==> config.mk <==
export PLATFORM = ihp-sg13g2
export DESIGN_NAME = dmem_ctrl
export DESIGN_NICKNAME = d
export VERILOG_FILES = /design/src/rtl/dmem_pkg.sv /design/src/rtl/dmem_timeout_cnt.sv /design/src/rtl/dmem_ctrl.sv
export SDC_FILE = /design/constraint.sdc
export NUM_CORES = 1
export LEC_CHECK = 0
export BUFFER_PORTS_ARGS = -buffer_cell sg13g2_buf_2
export CELL_PAD_IN_SITES_DETAIL_PLACEMENT = 1
export CELL_PAD_IN_SITES_GLOBAL_PLACEMENT = 1
export CORE_MARGIN = 20
export CORE_UTILIZATION = 40
export DETAILED_ROUTE_END_ITERATION = 7
export PLACE_DENSITY = 0.86
export SLEW_MARGIN = 10
export SYNTH_ARGS = -nofsm -noshare
export SYNTH_HDL_FRONTEND = slang
export SYNTH_SLANG_ARGS = --single-unit
==> constraint.sdc <==
create_clock -name clk_i -period 1.1 [get_ports clk_i]
set_input_delay 0.33 -clock clk_i [delete_from_list [all_inputs] [get_ports clk_i]]
set_output_delay 0.33 -clock clk_i [all_outputs]
set_load 0.01 [all_outputs]
==> src/rtl/dmem_pkg.sv <==
`default_nettype none
// ============================================================================
//  Module      : dmem_pkg
//  Description : Shared constants for the MEM-stage data-memory controller:
//                FSM state encoding, default abort limit and counter width.
//  Revision    : 1.0  initial release
// ============================================================================
package dmem_pkg;

  // FSM state encoding
  localparam logic [1:0] IDLE = 2'd0;
  localparam logic [1:0] REQ  = 2'd1;
  localparam logic [1:0] DONE = 2'd2;

  // Default number of REQ cycles allowed before an access is abandoned
  localparam int TIMEOUT_CYCLES_DEFAULT = 255;

  // Width of the REQ-cycle counter
  localparam int CNT_W = 16;

endpackage
`default_nettype wire

==> src/rtl/dmem_timeout_cnt.sv <==
`default_nettype none
// ============================================================================
//  Module      : dmem_timeout_cnt
//  Description : Counts REQ cycles that pass without an acknowledge and flags
//                the cycle in which the count reaches LIMIT.
//  Revision    : 1.0  initial release
// ============================================================================
module dmem_timeout_cnt
  import dmem_pkg::*;
#(
  parameter int LIMIT = TIMEOUT_CYCLES_DEFAULT
) (
  input  logic clk,
  input  logic rst,
  input  logic i_clr,
  input  logic i_en,
  output logic o_expire
);

  // The count holds the number of completed un-acked REQ cycles, so the
  // LIMIT-th such cycle is the one where the count still shows LIMIT-1.
  localparam logic [CNT_W-1:0] c_LAST = CNT_W'(LIMIT - 1);

  logic [CNT_W-1:0] r_cnt;

  // Restart on entry to REQ, advance on every un-acked REQ cycle
  always_ff @(posedge clk) begin
    if (rst || i_clr) begin
      r_cnt <= '0;
    end else if (i_en) begin
      r_cnt <= r_cnt + CNT_W'(1);
    end
  end

  // Only meaningful while enabled, so an ack in the same cycle suppresses it
  assign o_expire = i_en && (r_cnt == c_LAST);

endmodule
`default_nettype wire

==> src/rtl/dmem_ctrl.sv <==
`default_nettype none
// ============================================================================
//  Module      : dmem_ctrl
//  Description : MEM-stage data-memory access controller. Runs a req/ack
//                handshake to a variable-latency memory, stalls the pipeline
//                while an access is in flight and holds the load result.
//                Optional REQ timeout enabled with macro DMEM_TIMEOUT_EN.
//  Revision    : 1.0  initial release
// ============================================================================
module dmem_ctrl
  import dmem_pkg::*;
#(
  parameter int TIMEOUT_CYCLES = TIMEOUT_CYCLES_DEFAULT
) (
  input  logic        clk_i,
  input  logic        rst_i,
  input  logic        MemRead_i,
  input  logic        MemWrite_i,
  input  logic [31:0] Addr_i,
  input  logic [31:0] WData_i,
  output logic        mem_req_o,
  output logic        mem_we_o,
  output logic [31:0] mem_addr_o,
  output logic [31:0] mem_wdata_o,
  input  logic        mem_ack_i,
  input  logic [31:0] mem_rdata_i,
  output logic [31:0] RData_o,
  output logic        Stall_o,
  output logic        Error_o
);

  logic [1:0]  r_state;
  logic [1:0]  w_state_nxt;

  logic        r_req;
  logic        r_we;
  logic [31:0] r_addr;
  logic [31:0] r_wdata;
  logic [31:0] r_rdata;

  logic        w_access;   // instruction in EX/MEM wants memory
  logic        w_launch;   // start a new access this cycle
  logic        w_in_req;   // handshake in flight
  logic        w_finish;   // handshake ends this cycle (ack or abort)
  logic        w_expire;   // REQ-cycle budget exhausted this cycle

  assign w_access = MemRead_i | MemWrite_i;

  // State register
  always_ff @(posedge clk_i) begin
    if (rst_i) begin
      r_state <= IDLE;
    end else begin
      r_state <= w_state_nxt;
    end
  end

  // Next-state logic
  always_comb begin
    w_state_nxt = r_state;
    case (r_state)
      IDLE:    if (w_access) w_state_nxt = REQ;
      REQ:     if (mem_ack_i || w_expire) w_state_nxt = DONE;
      DONE:    w_state_nxt = IDLE;
      default: w_state_nxt = IDLE;
    endcase
  end

  // State-decoded controls and the pipeline stall
  always_comb begin
    w_launch = (r_state == IDLE) && w_access;
    w_in_req = (r_state == REQ);
    w_finish = w_in_req && (mem_ack_i || w_expire);
    Stall_o  = !rst_i && (w_launch || w_in_req);
  end

  // Memory-side request registers: captured at launch, frozen through REQ
  always_ff @(posedge clk_i) begin
    if (rst_i) begin
      r_req   <= 1'b0;
      r_we    <= 1'b0;
      r_addr  <= '0;
      r_wdata <= '0;
    end else if (w_launch) begin
      r_req   <= 1'b1;
      r_we    <= MemWrite_i;   // read+write together resolves to a write
      r_addr  <= Addr_i;
      r_wdata <= WData_i;
    end else if (w_finish) begin
      r_req   <= 1'b0;
    end
  end

  // Load result: memory data on ack, zero on an aborted read
  always_ff @(posedge clk_i) begin
    if (rst_i) begin
      r_rdata <= '0;
    end else if (w_finish && !r_we) begin
      r_rdata <= mem_ack_i ? mem_rdata_i : 32'd0;
    end
  end

`ifdef DMEM_TIMEOUT_EN
  logic w_timeout;
  logic r_error;

  dmem_timeout_cnt #(
    .LIMIT    (TIMEOUT_CYCLES)
  ) u_timeout_cnt (
    .clk      (clk_i),
    .rst      (rst_i),
    .i_clr    (w_launch),
    .i_en     (w_in_req && !mem_ack_i),
    .o_expire (w_expire)
  );

  // An ack arriving with the expiry wins, so only an un-acked expiry aborts
  assign w_timeout = w_in_req && !mem_ack_i && w_expire;

  // Sticky error flag, cleared only by reset
  always_ff @(posedge clk_i) begin
    if (rst_i) begin
      r_error <= 1'b0;
    end else if (w_timeout) begin
      r_error <= 1'b1;
    end
  end

  assign Error_o = r_error;
`else
  logic w_unused_timeout;

  // Without the timeout REQ waits for ack indefinitely
  assign w_expire         = 1'b0;
  assign Error_o          = 1'b0;
  assign w_unused_timeout = ^TIMEOUT_CYCLES;
`endif

  assign mem_req_o   = r_req;
  assign mem_we_o    = r_we;
  assign mem_addr_o  = r_addr;
  assign mem_wdata_o = r_wdata;
  assign RData_o     = r_rdata;

endmodule
`default_nettype wire

After elaboration in Yosys (flattened, before gate mapping)
Index checks and enable logic that the tools add are counted.
W data, S select, Z words.
{"block": "word_totals", "register_bits": 100, "input_bits": 101, "output_inout_bits": 100, "wordCells": 26}
{"block": "classes", "eq_ne": 3, "mux": 6, "bitwise_logic": 1, "reduce_logical": 10}
{"operator": "$mux W32", "n": 1}
{"operator": "$logic_and A1 B1 Y1", "n": 4}
{"operator": "$mux W2", "n": 2}
{"operator": "$ne A2 B2 Y1 const B", "n": 2}
{"operator": "$pmux W2 S2", "n": 1}
{"operator": "$eq A2 B1 Y1 const B", "n": 1}
{"operator": "$logic_not A1 Y1", "n": 2}
{"operator": "$logic_not A2 Y1", "n": 1}
{"operator": "$mux W1", "n": 2}
{"operator": "$reduce_and A2 Y1", "n": 1}
{"operator": "$reduce_bool A2 Y1", "n": 1}
{"operator": "$logic_or A1 B1 Y1", "n": 1}
{"operator": "$or A1 B1 Y1", "n": 1}

Depth between registers and ports, before layout
{"block": "logic_depth", "depth_word": 4, "mapped_depth": 5, "ltp_nobuf": 3}

Worst setup path before layout
Ideal clock, no wire load.
{"block": "synth_timing", "path_kind": "input port to output port", "start": "input port rst_i", "end": "output port Stall_o", "arrival_time_ns": 0.772, "t_required_ns": 0.770, "setup_slack_ns": -0.002, "cell_stages": 4, "n_path_buf": 3, "cell_sequence": "buf_4 buf_2 buf_2 nor3_1"}
{"block": "synth_between", "elab_chain_len": 2}
{"item": "start, declared", "line": "dmem_ctrl.sv:16", "text": "input logic rst_i,"}
{"item": "$logic_not A1 Y1", "line": "dmem_ctrl.sv:74", "text": "Stall_o = !rst_i && (w_launch || w_in_req);"}
{"item": "$logic_and A1 B1 Y1", "line": "dmem_ctrl.sv:74"}
{"item": "end, declared", "line": "dmem_ctrl.sv:28", "text": "output logic Stall_o,"}
Every way passes these cells.

Final worst setup path
{"block": "layout_timing", "start": "register r_state[0]", "end": "output port Stall_o"}
{"block": "layout_between", "elab_chain_len": 4, "word_cells_on_any_way": 5, "classes_between": "eq/ne (1); reduce/logical (4)"}
{"item": "start, declared", "line": "dmem_ctrl.sv:32", "text": "logic [1:0] r_state;"}
{"item": "start signal, assigned", "line": "dmem_ctrl.sv:54", "text": "r_state <= w_state_nxt;"}
{"item": "$logic_not A2 Y1", "line": "dmem_ctrl.sv:71", "text": "w_launch = (r_state == IDLE) && w_access;"}
{"item": "$logic_and A1 B1 Y1", "line": "dmem_ctrl.sv:71"}
{"item": "$logic_or A1 B1 Y1 (*)", "line": "dmem_ctrl.sv:74"}
{"item": "$logic_and A1 B1 Y1 (*)", "line": "dmem_ctrl.sv:74"}
Every way passes the cells marked *; elsewhere a longest branch is shown, timed or not.

==> results.md <==
* Status: finished, violations left
* Failing checks: max-fanout violations
* Crit Path Max Fanout at 5
* Port Buffers at 199
* Final instance area at 12600 um2
* Die Y at 189.3 um
* Type of origin of the critical path: flip-flop
* Clock Sinks at 100
* Final setup fails at 0
* Synthesized instance count at 439
* Inserted Clock Buffers at 17
* Grt total ovfl at 0
* Global Route Usage Sum at just over 8%
* Max_cap viols at 0
* Vias per cell at 4.788
* Ports at 201
* FF+latch count, synth at 100
* Post-synthesis xor/xnor area fraction at 0%
* Mux share of post-synthesis cell area at 19.77%
* Total wire length at 21960 um
* Max-slew headroom at 92.99%
* Avg WL per Cell at approximately 28 um
* PD cells at 787.0 nW/um2
* Worst setup path class: flip-flop to primary output
* Final period util at 96.40%
* Minimum clock period at 1.060 ns
* Top cell type's share of synthesized area at 54.91%
* Synth unique cells at 19
* Clock Skew at slightly below 0.009 ns
* Num rows at 38
* Cells after DPL at around 760
* Layout area overhead at 41.24%
* Final RePlAce weighted congestion at 0.6007
* Initial antenna violation count at 0
* Die area at 35850 um2
* Compound-Gate Fraction of Synth Area at less than 1%
* Clock-pin transition on the worst setup and hold timing paths at ~0.030 ns
* Top cells by area, synth: dfrbpq_1, nor2b_1, mux2_1
* Vias in the first global route at 4381
* Fraction of final layout cells sized beyond drive strength 1 at between 30% and 40%
* Footprint of the multi-input gates at between 3000 and 4000 um2
* # diodes at 0
* CP Data Arrival Time at 0.73 ns
* DP Wirelength at 18310 um
* Largest net degree at the start of global routing at 17
* Post-DRT Antenna Nets at 0
* Hold Fails Final Rpt at 0
* Effective utilization at floorplan at 41.74%
* HP Class: primary input to flip-flop
* Filler instances at ~1400
* FF+latch area at 4903 um2
* Tap Count at 0
* Synthesized area at 8921 um2
* Leak Pwr at between 500 and 600 nW
* Mean post-synth cell area at 20.32 um2
* Unrepaired setup endpoints after global routing: false
* Crit path capture type: primary output
* Non-Filler Instances at 793
* Dominant cell type by area after synthesis: dfrbpq_1
* Worst setup margin at between 0.03 and 0.04 ns
* # DRC at 0
* Hold buffers post-CTS at 0
* Max-fanout violation count at 1
* First-pass GRT wire length at around 33000 um
* Starting DRC count in detailed routing at 164
* CTS tree: built
* H-tree depth at 4
* CORE AREA at 21370 um2
* Slew Limit Fails at 0
* Slew at the pin closest to its max-slew limit at 0.1757 ns
* Peak VDD IR at 25.94 mV
* Fin nets at 884
* Dpl ws at -0.09952 ns
* Total Power at 9.917 mW
* Ys Warns at 1
* Largest family of logic cells by synthesized area: simple AND/OR/NAND/NOR gates
* Fmax at 943.1 MHz
* CTS max path bufs at 2
* Pre-antenna DRT Iters at 4
* Worst-Skew Late Latency at approximately 0.3 ns
* Setup TNS at 0 ns
* Worst path required time at a little under 0.8 ns
* Vias post-DR at 3797
* Root Driver: buf_8
* Die X-Extent at 189.3 um
* Simple-Gate Fraction of Synth Area at 20.99%
* Register area share after synthesis at roughly 55%
* Post-DP Area at 11780 um2
[placed cells by master, fill, tap and decap left out, types with 3 or more instances in the layout]
cell      instances
buf_2           212
nor2b_1         195
tiehi           100
dfrbpq_1         98
mux2_1           95
buf_1            32
buf_16           16
buf_8            13
inv_1            12
nor3_2            3
buf_4             3
[Yosys cell counts]
cell	instances
a21oi_1	2
tiehi	1
tielo	1
nand2_1	1
nor2_2	1
buf_1	15
buf_8	3
dfrbpq_1	100
nor2_1	2
nor3_2	1
mux2_2	2
nor2b_1	195
nor3_1	2
nand3b_1	1
nand2b_1	1
or3_2	1
mux2_1	95
buf_2	8
buf_4	7
[critical path: stages, from the launching register on]
cell and delay (ns):
dfrbpq_2 0.20, nor3_2 0.10, nor3_2 0.04, buf_2 0.09
[kinds of logic (layout without fill, tap and decap cells)]
| family | Yosys count | in the layout |
|---|---|---|
| DFF | 100 | 100 |
| AOI/OAI and AO/OA | 2 | 2 |
| and+or+nand+nor | 205 | 205 |
| muxes | 97 | 97 |
| other | 2 | 101 |
| buffers and inverters | 33 | 288 |
[cell type report]
cell class / instances / area share [%]
tie cells: 101 / 5.817
repair buffers: 259 / 19.70
clock buffers: 17 / 5.947
clock inverters: 12 / 0.5184
flip-flops and latches: 100 / 38.91
multi-input cells: 304 / 29.11
[sequential cells by signal (all words and copies together), names as in the netlist]
register / flops
mem_we_o: 1
mem_wdata_o: 32
mem_addr_o: 32
r_state: 2
RData_o: 32
mem_req_o: 1
[final timing paths]
kind | cells past startpoint | start | endpoint | slack, ns
worst min-delay path | 3 | mem_ack_i | r_state[0] | 0.27
worst max register to register | 4 | r_state[1] | mem_addr_o[27] | 0.13
worst min register to register | 2 | mem_req_o | mem_req_o | 0.33
worst max-delay path | 3 | r_state[0] | Stall_o | 0.04
[where the power goes]
part | internal (mW) | switching, mW
sequential | 5.26 | 0.0942
combinational | 0.746 | 0.491
clock | 2.21 | 1.12
total | 8.21 | 1.70
[stage by stage]
| step | hold slack, ns | utilization, % |
|---|---|---|
| after global placement | 0.2931 | 55.09 |
| final | 0.2730 | 58.96 |
| after detailed placement | 0.2989 | 55.09 |
| after floorplan | 0.3011 | - |
| after CTS | 0.2495 | 58.95 |
| after global routing | 0.2533 | 58.96 |
[repair_timing]
item	4_1_cts	5_1_grt
resized for setup	2	1
endpoints found under the setup margin	1	1
setup buffers	0	0
[layer usage]
layer   global-route usage [%]  wire length [um]  vias up
Metal4                       0                54        0
Metal1                       -                 -     2101
Metal5                       0                 0        -
Metal3                   13.04              9612       12
Metal2                   20.55             12290     1684
No activity file was read; power rests on OpenSTA's default activity.
